$ cat src/rtl/resta1_pipe.sv
// resta1_pipe: two-stage registered decrement-by-one unit.
// Stage 1 latches the selected operand. Stage 2 holds the result (operand - 1)
// and its N/Z/C/V flags. Both sides use a valid/ready handshake, and the only
// combinational paths are out_ready -> in_ready and rst -> in_ready.
module resta1_pipe #(
    parameter int ancho = 4
) (
    input  logic             clk,
    input  logic             rst,
    input  logic [ancho-1:0] a,
    input  logic [ancho-1:0] b,
    input  logic             aluflagin,
    input  logic             in_valid,
    output logic             in_ready,
    output logic [ancho-1:0] aluresult,
    output logic [3:0]       aluflags,
    output logic             out_valid,
    input  logic             out_ready
);

    // Decrement constant and the most negative signed value; decrementing
    // that value is the only case that underflows in two's complement.
    localparam logic [ancho-1:0] ONE     = ancho'(1);
    localparam logic [ancho-1:0] MIN_NEG = {1'b1, {(ancho-1){1'b0}}};

    logic [ancho-1:0] opnd_q, opnd_d;
    logic             s1Valid_q, s1Valid_d;
    logic [ancho-1:0] result_q, result_d;
    logic [3:0]       flags_q, flags_d;
    logic             outValid_q, outValid_d;

    logic             s2Take;
    logic             s1Advance;
    logic             inXfer;
    logic [ancho-1:0] diff;
    logic [3:0]       diffFlags;

    // Handshake glue: S2 can accept when it is empty or is being drained this
    // cycle, and S1 can accept when it is empty or is moving into S2.
    always_comb begin
        s2Take    = !outValid_q || out_ready;
        s1Advance = s1Valid_q && s2Take;
        in_ready  = !rst && (!s1Valid_q || s2Take);
        inXfer    = in_valid && in_ready;
    end

    // Decrement and flag generation, all derived from the operand held in S1.
    always_comb begin
        diff      = opnd_q - ONE;
        diffFlags = {diff[ancho-1],
                     (opnd_q == ONE),
                     (opnd_q == '0),
                     (opnd_q == MIN_NEG)};
    end

    // Stage 1 next state: a new operand wins; otherwise the slot empties once
    // its operand moves to S2, and holds during a stall.
    always_comb begin
        opnd_d    = opnd_q;
        s1Valid_d = s1Valid_q;
        if (inXfer) begin
            opnd_d    = aluflagin ? b : a;
            s1Valid_d = 1'b1;
        end else if (s1Advance) begin
            s1Valid_d = 1'b0;
        end
    end

    // Stage 2 next state: whenever S2 may take, it reloads its valid bit from
    // S1. Data only updates for a real operation, so a bubble keeps the last
    // result and flags on the outputs.
    always_comb begin
        result_d   = result_q;
        flags_d    = flags_q;
        outValid_d = outValid_q;
        if (s2Take) begin
            outValid_d = s1Valid_q;
            if (s1Valid_q) begin
                result_d = diff;
                flags_d  = diffFlags;
            end
        end
    end

    // Pipeline registers. A synchronous reset flushes both stages, even
    // while the output is stalled.
    always_ff @(posedge clk) begin
        if (rst) begin
            opnd_q     <= '0;
            s1Valid_q  <= 1'b0;
            result_q   <= '0;
            flags_q    <= 4'b0000;
            outValid_q <= 1'b0;
        end else begin
            opnd_q     <= opnd_d;
            s1Valid_q  <= s1Valid_d;
            result_q   <= result_d;
            flags_q    <= flags_d;
            outValid_q <= outValid_d;
        end
    end

    assign aluresult = result_q;
    assign aluflags  = flags_q;
    assign out_valid = outValid_q;

endmodule

$ cat config.mk
export PLATFORM = asap7
export DESIGN_NAME = resta1_pipe
export DESIGN_NICKNAME = d
export VERILOG_FILES = /design/src/rtl/resta1_pipe.sv
export SDC_FILE = /design/constraint.sdc
export NUM_CORES = 1
export LEC_CHECK = 0
export BUFFER_PORTS_ARGS = -buffer_cell BUFx2_ASAP7_75t_R
export CAP_MARGIN = 10
export CELL_PAD_IN_SITES_DETAIL_PLACEMENT = 1
export CELL_PAD_IN_SITES_GLOBAL_PLACEMENT = 1
export CORE_MARGIN = 1.2
export CORE_UTILIZATION = 39
export CORNER = TC
export DETAILED_ROUTE_END_ITERATION = 8
export GPL_TIMING_DRIVEN = 0
export PLACE_DENSITY_LB_ADDON = 0.1
export SETUP_SLACK_MARGIN = 20.0
export SYNTH_ARGS = -nofsm -noshare
export SYNTH_HDL_FRONTEND = slang
export SYNTH_SLANG_ARGS = --single-unit
$ cat constraint.sdc
# times in ps, capacitances in fF
create_clock -name clk -period 200 [get_ports clk]
set_input_delay 10 -clock clk [delete_from_list [all_inputs] [get_ports clk]]
set_output_delay 10 -clock clk [all_outputs]
set_load 0.5 [all_outputs]
* Word-level counts from Yosys, hierarchy flattened
Cells that the tools add are included.
Operators by class: divide/modulo/power cells 0, muxes and demuxes 3, bitwise gates (word level) 0, shift-type cells 0, add/sub/neg operators 1, reductions and logical operators 11, eq/ne operators 2, multiply operators 0, $lt $le $gt $ge 0
Operator list (number):
- $eq 4x1->1 const B | 1
- $eq 4x4->1 const B | 1
- $logic_not 4->1 | 1
- $mux 4 | 1
- $sub 4x1->4 const B | 1
- $logic_and 1x1->1 | 3
- $logic_not 1->1 | 3
- $logic_or 1x1->1 | 2
- $mux 1 | 2
- $reduce_and 2->1 | 1
- $reduce_bool 2->1 | 1
Storage, ports and cells: flip-flop bits (word level) 14, bits in writable memories 0, latch bits 0, input port bits 13, memory bits (read-only) 0, output and inout port bits 10, memories 0, logic and storage cells 22

* Longest topological paths before layout
Gate-level depths: netlist (run 1).
word-level depth 6, gate-level depth with buffers 4, gate-level depth less buffers 3

* Worst setup path before layout (run 1)
No wires, ideal clock.
path type reg2reg, start point register opnd_q[1], end point register result_q[3] (netlist: aluresult[3]), setup slack 15.8 ps, required time 179.6 ps, cell stages (with the launch flop) 4, path buffers 0, data arrival time 163.8 ps, clock period less this slack 184.2 ps, setup time 20.4 ps, cells stage by stage DFFHQNx1 NAND3x1 OA211x2 AO32x1
On the way: word-level cells in the longest chain between the ends 1
RTL lines:
- start, declared | RTL line 26 | logic [ancho-1:0] opnd_q, opnd_d;
- start signal, assigned | RTL line 95 | opnd_q <= opnd_d;
- $sub 4x1->4 | RTL line 49 | diff = opnd_q - ONE;
- end signal, assigned | RTL line 97 | result_q <= result_d;
- end, declared | RTL line 28 | logic [ancho-1:0] result_q, result_d;
Every way passes these cells. A chain may end at the register's enable or synchronous reset.

* Final worst setup path (run 1)
start point register s1Valid_q, end point output in_ready
On the way: word-level cells in the longest chain between the ends 3
RTL lines:
- start, declared | RTL line 27 | logic s1Valid_q, s1Valid_d;
- start signal, assigned | RTL line 96 | s1Valid_q <= s1Valid_d;
- $logic_not 1->1 | RTL line 43 | in_ready = !rst && (!s1Valid_q || s2Take);
- $logic_or 1x1->1 | RTL line 43
- $logic_and 1x1->1 | RTL line 43
- end, declared | RTL line 14 | output logic in_ready,
Every way passes these cells.

==> results of run 1 <==
-- cell usage in the layout, fill, tap and decap left out --
cell      count
AND2x4        1
BUFx3         4
AND2x2        5
NAND3x1       1
OA21x2        1
OR2x6         1
NOR2x2        1
AO32x1        2
INVx4         1
INVx1        12
OR5x1         1
OA211x2       4
XNOR2x1       1
NAND2x2       1
DFFHQNx1     13
NAND2x1       3
OR4x1         1
BUFx6f        3
BUFx10        1
AOI21x1       3
OR3x1         3
AND3x4        1
NOR2x1        2
BUFx2        28
AOI211x1      5
AO21x2        4
AO21x1        7
-- layout make-up --
cell class                 instances  area (sq um)
fill                             194          10.4
multi-input combinational         48          5.55
inverter                          13         0.612
tap                               36          1.05
sequential                        13          3.79
buffer                             3         0.365
clock buffer                       4         0.423
timing repair buffer              29          2.25
-- repair_timing --
| action | 4_1_cts | 5_1_grt |
|---|---|---|
| endpoints found under the setup margin | 8 | 11 |
| gates resized for setup | 3 | 5 |
| hold buffers | 3 | 0 |
| cloned | 0 | 0 |
| setup buffers | 3 | 1 |
| pin swaps | 1 | 0 |
| hold endpoints to repair | 3 | 0 |
-- power by group --
part / total (mW) / switching (mW) / leakage, nW / internal [mW]
Clock: 0.0632 / 0.0270 / 0.512 / 0.0363
Combinational: 0.0400 / 0.0171 / 8.80 / 0.0229
Sequential: 0.0875 / 0.00452 / 2.92 / 0.0830
Total: 0.191 / 0.0486 / 12.2 / 0.142
-- critical path: cells and delay by family (launching register included) --
family	cells	cell delay, ps
flops	1	58
buf+inv	2	34
simple gates	2	52
-- stage by stage --
stage                     util [%]  power, mW  setup TNS (ps)  setup WS [ps]  hold slack (ps)
after CTS                     56.5      0.190               0           3.31             5.60
after detailed placement      52.3      0.127               0           7.57             47.1
after floorplan                  -      0.114               0           15.8             14.8
after global routing          57.5      0.197           -7.69          -5.32             2.77
final                         57.5      0.191               0           2.64             4.76
after global placement        52.3      0.126               0           9.92             46.6
-- final timing paths --
check,from,end,slack [ps],cells after the start
setup / recovery,s1Valid_q,in_ready,3,4
setup reg to reg,s1Valid_q,opnd_q[2],5,5
hold reg to reg,aluflags[0],aluflags[0],58,1
hold / removal,out_ready,out_valid,5,3
-- routing by layer --
metal	share of wire, %	up-vias
M1	-	328
M2	39	369
M3	48	29
M4	8.2	11
M5	3.6	0
M6	0	0
M7	0	-
-- cell families after synthesis --
group | Yosys count
DFF | 13
xor gates and xnor gates | 1
and+or+nand+nor | 21
buffers and inverters | 16
AOI/OAI and AO/OA | 26
-- sequential cells by signal (all words and copies together), names as in the netlist --
name,cells
aluresult,4
opnd_q,4
aluflags,3
out_valid,1
s1Valid_q,1
==> reports/metrics.yaml, run 1 <==
synthesis:
  synth_comb_area_leader: "compound AO/OA/AOI/OAI gates"
  synth_area_sq_um: 10.0
  ys_types: 21
  synthAdderAreaFrac_pct: 0
  synth-main-ff-cell: "DFFHQNx1"
  ys_seq_elements: 13
  synth_area_leaders: "DFFHQNx1 (38%), AOI211x1 (8.7%), AO21x1 (6.1%), INVx1 (5.7%), AND2x2 (5.2%)"
  synth_fp_nets: 90
  yosysSeqAreaShare_pct: 37.9
  syn_avg_cell_area_sq_um: 0.130
  yosysWarnings: 1
  synth_compound_area_share_pct: 30.5
  synth_top_area_cell: "DFFHQNx1"
  synth-simple-area-share_pct: 20.6
  synth.top_cell.area_share_pct: 37.9
  async_flop_share_pct: 0
  syn_inst: 77
  synth_common_cells: "DFFHQNx1 (13), INVx1 (13), AO21x1 (7), AND2x2 (6), AOI211x1 (5)"
  synthXorXnorAreaFrac_pct: 1.75
finish:
  drive_gt1_share_pct: 50.9
  area_delta_synth_final_pct: 40.4
  fin_area_sq_um: 14.0
  instances_no_fill: 146
  antenna_cells: 0
  nets: 124
cts:
  clk_path_buf_depth: 2
  root_buffer: "BUFx2"
  path_clk_slew_ps: 28
  cts_htree_levels: 1
  cts_buffers: 3
  numClockSinks: 13
  clk_latency_ps: 43
  cts_tree: "built"
global_routing:
  track_usage_pct: 4.46
  groute.layer.m3.usage_pct: 9.71
  grt_overflow: 0
  globalRoute.busiestLayer: "M3"
  grt_pass1_vias: 791
  grt_max_degree: 11
  grt_use_m4_pct: 2.39
  use_m2_pct: 7.92
  grt_pass1_wl_microns: 333
timing:
  hold_viol_final: 0
  min_period_ps: 197
  finalCritPeriodShare_pct: 98.7
  rsz0062_at_grt: "yes"
  slew_headroom_pct: 80.2
  slew_violations: 0
  setup_viol: 0
  clock_skew_ps: 5.10
  worst_pin_slew_ps: 63.5
  clock.fmax_mhz: 5070
placed_design:
  port_buffers: 22
  dpl.hpwl_microns: 164
  gp_congestion: 0.472
  postPlaceCellArea_sq_um: 12.8
  dp.cells: 135
worst_setup_path:
  path_cells: "OR3x1 -> BUFx6f -> AND2x4 -> BUFx6f"
  setup.worst_path.class: "register to primary output"
  cp_max_fo: 2
  worstPathArrival_ps: 187
  crit_top_cell: "BUFx6f"
  required_ps: 190
  crit_path_top_delay_cell: "DFFHQNx1"
  endpoint_kind: "primary output"
  crit_path_max_incr_delay_ps: 58
  crit_path_start_kind: "register"
worst_hold_path:
  hp-class: "primary input to register"
route:
  dr_wl_m4_microns: 16
  route.m3.wl_microns: 94
  antenna_left: 0
  wl_per_cell_microns: 1.33
  dr.pass1.iters: 2
  drc_errors: 0
  m2Wirelength_microns: 76
  wl_microns: 194
  vias: 737
  viasPerCell: 5.05
  dr.first_iter.drc_count: 16
die:
  dieArea_sq_um: 55.7
  start_util_pct: 41.0
  io_pins: 23
  die_h_microns: 7.46
  num_rows: 18
  die_w_microns: 7.46
  fp.coreArea_sq_um: 24.4
power:
  power.leakage_nw: 12.2
  vdd_drop_max_mv: 5.85
  power_density_nw_per_um2: 13600
flow_run:
  max_cap_violations: 0
status:
  status: "completed"
Power figures use the tool's default switching activity.
==> run 2, diff against run 1 <==
--- a/config.mk
+++ b/config.mk
@@ -15,6 +15,7 @@
 export DETAILED_ROUTE_END_ITERATION = 8
 export GPL_TIMING_DRIVEN = 0
 export PLACE_DENSITY_LB_ADDON = 0.1
+export REMOVE_ABC_BUFFERS = 1
 export SETUP_SLACK_MARGIN = 20.0
 export SYNTH_ARGS = -nofsm -noshare
 export SYNTH_HDL_FRONTEND = slang
==> reports/metrics.yaml, run 2 (synthesized netlist as in run 1, its figures left out) <==
timing:
  fin_ws_ps: 14.9
  clock.fmax_mhz: 5400
  finalCritPeriodShare_pct: 92.6
  hold_viol_final: 0
  rsz0062_at_grt: "yes"
  clock_skew_ps: 3.47
  slew_violations: 0
  setup_tns_ps: 0
  hold-worst-slack_ps: 4.63
  min_period_ps: 185
  setup_viol: 0
  slew_headroom_pct: 81.0
  worst_pin_slew_ps: 60.7
die:
  start_util_pct: 41.0
  die_w_microns: 7.46
  num_rows: 18
  dieArea_sq_um: 55.7
  die_h_microns: 7.46
  fp.coreArea_sq_um: 24.4
  io_pins: 23
worst_setup_path:
  crit_path_start_kind: "register"
  endpoint_kind: "primary output"
  setup.worst_path.class: "register to primary output"
  worstPathArrival_ps: 175
  cp_max_fo: 2
  required_ps: 190
finish:
  antenna_cells: 0
  layout_commonest_cell: "BUFx2"
  drive_gt1_share_pct: 51.9
  instances_no_fill: 144
  area_delta_synth_final_pct: 34.5
  final_cell_mix: "BUFx2 (27), INVx1 (12), DFFHQNx1 (11), AO21x1 (7), BUFx3 (7)"
  nets: 122
  fin_area_sq_um: 13.5
  utilization_pct: 55.1
cts:
  cts_htree_levels: 1
  clk_latency_ps: 42
  numClockSinks: 13
  cts_tree: "built"
  path_clk_slew_ps: 26
  cts_buffers: 3
  root_buffer: "BUFx2"
  clk_path_buf_depth: 2
power:
  power_density_nw_per_um2: 12800
  power.leakage_nw: 11.3
  vdd_drop_max_mv: 4.92
  power.total_mw: 0.172
route:
  wl_per_cell_microns: 1.32
  wl_microns: 190
  viasPerCell: 5.43
  drc_errors: 0
  dr.pass1.iters: 2
  dr.first_iter.drc_count: 36
  vias: 782
  antenna_left: 0
placed_design:
  dp.cells: 132
  port_buffers: 22
  dpl.hpwl_microns: 154
  gp_congestion: 0.469
  postPlaceCellArea_sq_um: 12.3
  dpl_worst_slack_ps: 3.10
flow_run:
  max_cap_violations: 0
global_routing:
  groute.layer.m3.usage_pct: 8.87
  track_usage_pct: 4.54
  grt_use_m4_pct: 1.96
  grt_pass1_wl_microns: 334
  globalRoute.busiestLayer: "M3"
  grt_max_degree: 9
  grt_overflow: 0
  use_m2_pct: 8.60
  grt_pass1_vias: 788
status:
  status: "completed"
worst_hold_path:
  hp-class: "primary input to register"
[run 2: changes by cell type in the layout (fill, tap and decap cells not counted), sizes merged]
cell and change:
BUF -2
[run 2: area by class of cell]
class                      instances  area [sq um]
timing repair buffer              30          2.29
clock buffer                       4         0.292
tap                               36          1.05
sequential                        13          3.82
fill                             196          10.9
inverter                          13         0.583
multi-input combinational         48          5.42
[run 2: metal layers]
| layer | wire, microns | share of wire (%) | vias to the layer above |
|---|---|---|---|
| M7 | 0 | 0 | - |
| M6 | 0 | 0 | 0 |
| M5 | 8 | 4.2 | 0 |
| M4 | 18 | 9.5 | 10 |
| M3 | 89 | 47 | 40 |
| M2 | 74 | 39 | 409 |
| M1 | - | - | 323 |
[run 2: report_power, final]
| group | leakage [nW] | internal, mW | switching (mW) |
|---|---|---|---|
| logic | 8.05 | 0.0216 | 0.0162 |
| registers | 3.02 | 0.0832 | 0.00495 |
| clock network | 0.273 | 0.0203 | 0.0255 |
| total | 11.3 | 0.125 | 0.0466 |
[run 2: path summary, 6_finish.rpt]
kind	startpoint	to	slack, ps	cells after the start
setup / recovery	out_valid	in_ready	15	3
hold / removal	a[0]	opnd_q[0]	5	3
setup reg to reg	out_valid	aluresult[3]	17	4
hold reg to reg	aluflags[0]	aluflags[0]	58	1
[run 2: critical path, cell delays in order (launching register included)]
cell and delay [ps]:
DFFHQNx1 57, OR3x2 39, AND2x2 21, BUFx3 17
[run 2: what timing repair did]
action                     CTS  global route
hold buffers                 2             0
pin swaps                    4             2
setup endpoints to repair    8             5
setup buffers                3             3
hold endpoints to repair     4             0
gates resized for setup      5             1
==> run 3, diff against run 2 <==
--- a/config.mk
+++ b/config.mk
@@ -5,6 +5,7 @@
 export SDC_FILE = /design/constraint.sdc
 export NUM_CORES = 1
 export LEC_CHECK = 0
+export ABC_AREA = 1
 export BUFFER_PORTS_ARGS = -buffer_cell BUFx2_ASAP7_75t_R
 export CAP_MARGIN = 10
 export CELL_PAD_IN_SITES_DETAIL_PLACEMENT = 1
==> reports/metrics.yaml, run 3 <==
status:
  status: "completed"
placed_design:
  port_buffers: 22
  dp.cells: 149
  dpl.hpwl_microns: 161
  postPlaceCellArea_sq_um: 13.5
  gp_congestion: 0.460
synthesis:
  synth_compound_area_share_pct: 31.0
  async_flop_share_pct: 0
  synthMostInstantiatedCell: "INVx1"
  synth-simple-area-share_pct: 21.6
  ys_types: 18
  yosysWarnings: 1
  synth_comb_area_leader: "compound AO/OA/AOI/OAI gates"
  syn_inst: 93
  synth_area_sq_um: 11.2
  syn_avg_cell_area_sq_um: 0.120
  synth_area_leaders: "DFFHQNx1 (34%), AOI21x1 (11%), OAI21x1 (11%), INVx1 (7.4%), AO21x1 (6.3%)"
  yosysSeqAreaShare_pct: 33.9
  synth.top_cell.area_share_pct: 33.9
  synth_common_cells: "INVx1 (19), DFFHQNx1 (13), AOI21x1 (11), OAI21x1 (11), AO21x1 (8)"
  synth-main-ff-cell: "DFFHQNx1"
  ys_seq_elements: 13
  synth_top_area_cell: "DFFHQNx1"
  synthXorXnorAreaFrac_pct: 1.43
  synthAdderAreaFrac_pct: 0
finish:
  fill_cells: 201
  area_delta_synth_final_pct: 29.3
  antenna_cells: 0
  nets: 136
  drive_gt1_share_pct: 35.2
  instances_no_fill: 160
  layout_commonest_cell: "BUFx2"
  fin_area_sq_um: 14.5
  final_cell_mix: "BUFx2 (27), INVx1 (19), DFFHQNx1 (13), AOI21x1 (11), OAI21x1 (11)"
timing:
  rsz0062_at_grt: "yes"
  slew_violations: 0
  slew_headroom_pct: 85.0
  clock.fmax_mhz: 5590
  setup_tns_ps: 0
  min_period_ps: 179
  hold-worst-slack_ps: 8.93
  hold_viol_final: 0
  setup_viol: 0
  worst_pin_slew_ps: 47.9
  clock_skew_ps: 2.84
  finalCritPeriodShare_pct: 89.4
worst_setup_path:
  cp_max_fo: 3
  required_ps: 190
  crit_path_top_delay_cell: "DFFHQNx1"
  setup.worst_path.class: "register to primary output"
  cp_top_family: "flip-flops"
  cp.buffers_inverters: 1
  endpoint_kind: "primary output"
  crit_path_start_kind: "register"
  path_cells: "NOR2x2 -> AOI21x1 -> BUFx3"
  worstPathArrival_ps: 169
  crit_path_max_incr_delay_ps: 65
cts:
  cts_tree: "built"
  numClockSinks: 13
  cts_buffers: 3
  path_clk_slew_ps: 24
  clk_path_buf_depth: 2
  root_buffer: "BUFx2"
  clk_latency_ps: 42
  cts_htree_levels: 1
power:
  vdd_drop_max_mv: 4.69
  power.leakage_nw: 11.5
  power.total_mw: 0.174
  power_density_nw_per_um2: 12000
route:
  viasPerCell: 4.91
  dr.pass1.iters: 2
  antenna_left: 0
  wl_microns: 189
  drc_errors: 0
  wl_per_cell_microns: 1.18
  dr.first_iter.drc_count: 16
  vias: 785
global_routing:
  grt_max_degree: 9
  track_usage_pct: 4.66
  groute.layer.m3.usage_pct: 9.24
  grt_use_m4_pct: 2.71
  use_m2_pct: 8.24
  grt_pass1_vias: 842
  grt_overflow: 0
  grt_pass1_wl_microns: 352
  globalRoute.busiestLayer: "M3"
die:
  fp.coreArea_sq_um: 27.1
  dieArea_sq_um: 60.1
  start_util_pct: 41.2
  die_w_microns: 7.75
  die_h_microns: 7.75
  io_pins: 23
  num_rows: 19
flow_run:
  max_cap_violations: 0
worst_hold_path:
  hp-class: "primary input to register"
run 3: cell types whose count changed after synthesis, moves of 2 or more:
cell / previous run / this run
NOR2x2: 0 / 2
INVx2: 0 / 2
OR3x1: 3 / 0
AOI21x1: 3 / 11
OA211x2: 4 / 0
OAI21x1: 0 / 11
AO32x1: 2 / 0
INVx1: 13 / 19
NAND3x1: 1 / 4
AO21x2: 4 / 0
AND2x2: 6 / 3
NAND2x1: 4 / 7
AOI211x1: 5 / 0
run 3: report_power, final:
group / switching, mW / internal [mW] / total (mW)
clock network: 0.0248 / 0.0203 / 0.0451
registers: 0.00360 / 0.0823 / 0.0859
logic: 0.0231 / 0.0198 / 0.0429
total: 0.0515 / 0.122 / 0.174
run 3: through the flow:
stage | util (%) | worst slack, ps
floorplan | - | 22.5
global placement | 49.7 | 13.8
detailed placement | 49.7 | 11.3
CTS | 52.5 | 19.8
global route | 53.3 | 11.9
finish | 53.3 | 21.2
run 3: worst paths after layout:
kind	startpoint	to	slack, ps	cells past startpoint
hold reg to reg	aluresult[1]	aluresult[1]	52	1
hold / removal	in_valid	opnd_q[2]	9	3
setup reg to reg	out_valid	aluflags[1]	21	5
setup / recovery	out_valid	in_ready	21	3
run 3: layout make-up:
class | instances | area (sq um) | share of cell area [%]
Inverter | 21 | 0.962 | 6.65
Sequential cell | 13 | 3.79 | 26.2
Timing Repair Buffer | 29 | 2.26 | 15.6
Tap cell | 38 | 1.11 | 7.66
Multi-Input combinational cell | 55 | 6.05 | 41.8
Clock buffer | 4 | 0.292 | 2.02
run 3: worst min-delay path, delay by kind of cell:
family | cells | cell delay [ps]
buffers and inverters | 1 | 24
AOI/OAI and AO/OA | 1 | 10
and+or+nand+nor | 1 | 22
run 3: cell families after synthesis:
kind of cell	count (synthesis)
xor gates and xnor gates	1
and+or+nand+nor	22
DFF	13
buffers and inverters	25
AOI/OAI and AO/OA	32
run 3: what timing repair did:
action | 4_1_cts | 5_1_grt
setup endpoints to repair | 3 | 9
setup buffers | 4 | 1
hold endpoints to repair | 7 | 2
pin swaps | 3 | 5
hold buffers | 1 | 1
resized for setup | 2 | 1
run 3: per-layer routing:
layer,wire length (microns),vias to the layer above
M1,-,350
M2,65,393
M3,88,32
M4,23,10
M5,11,0
M6,0,0
M7,0,-
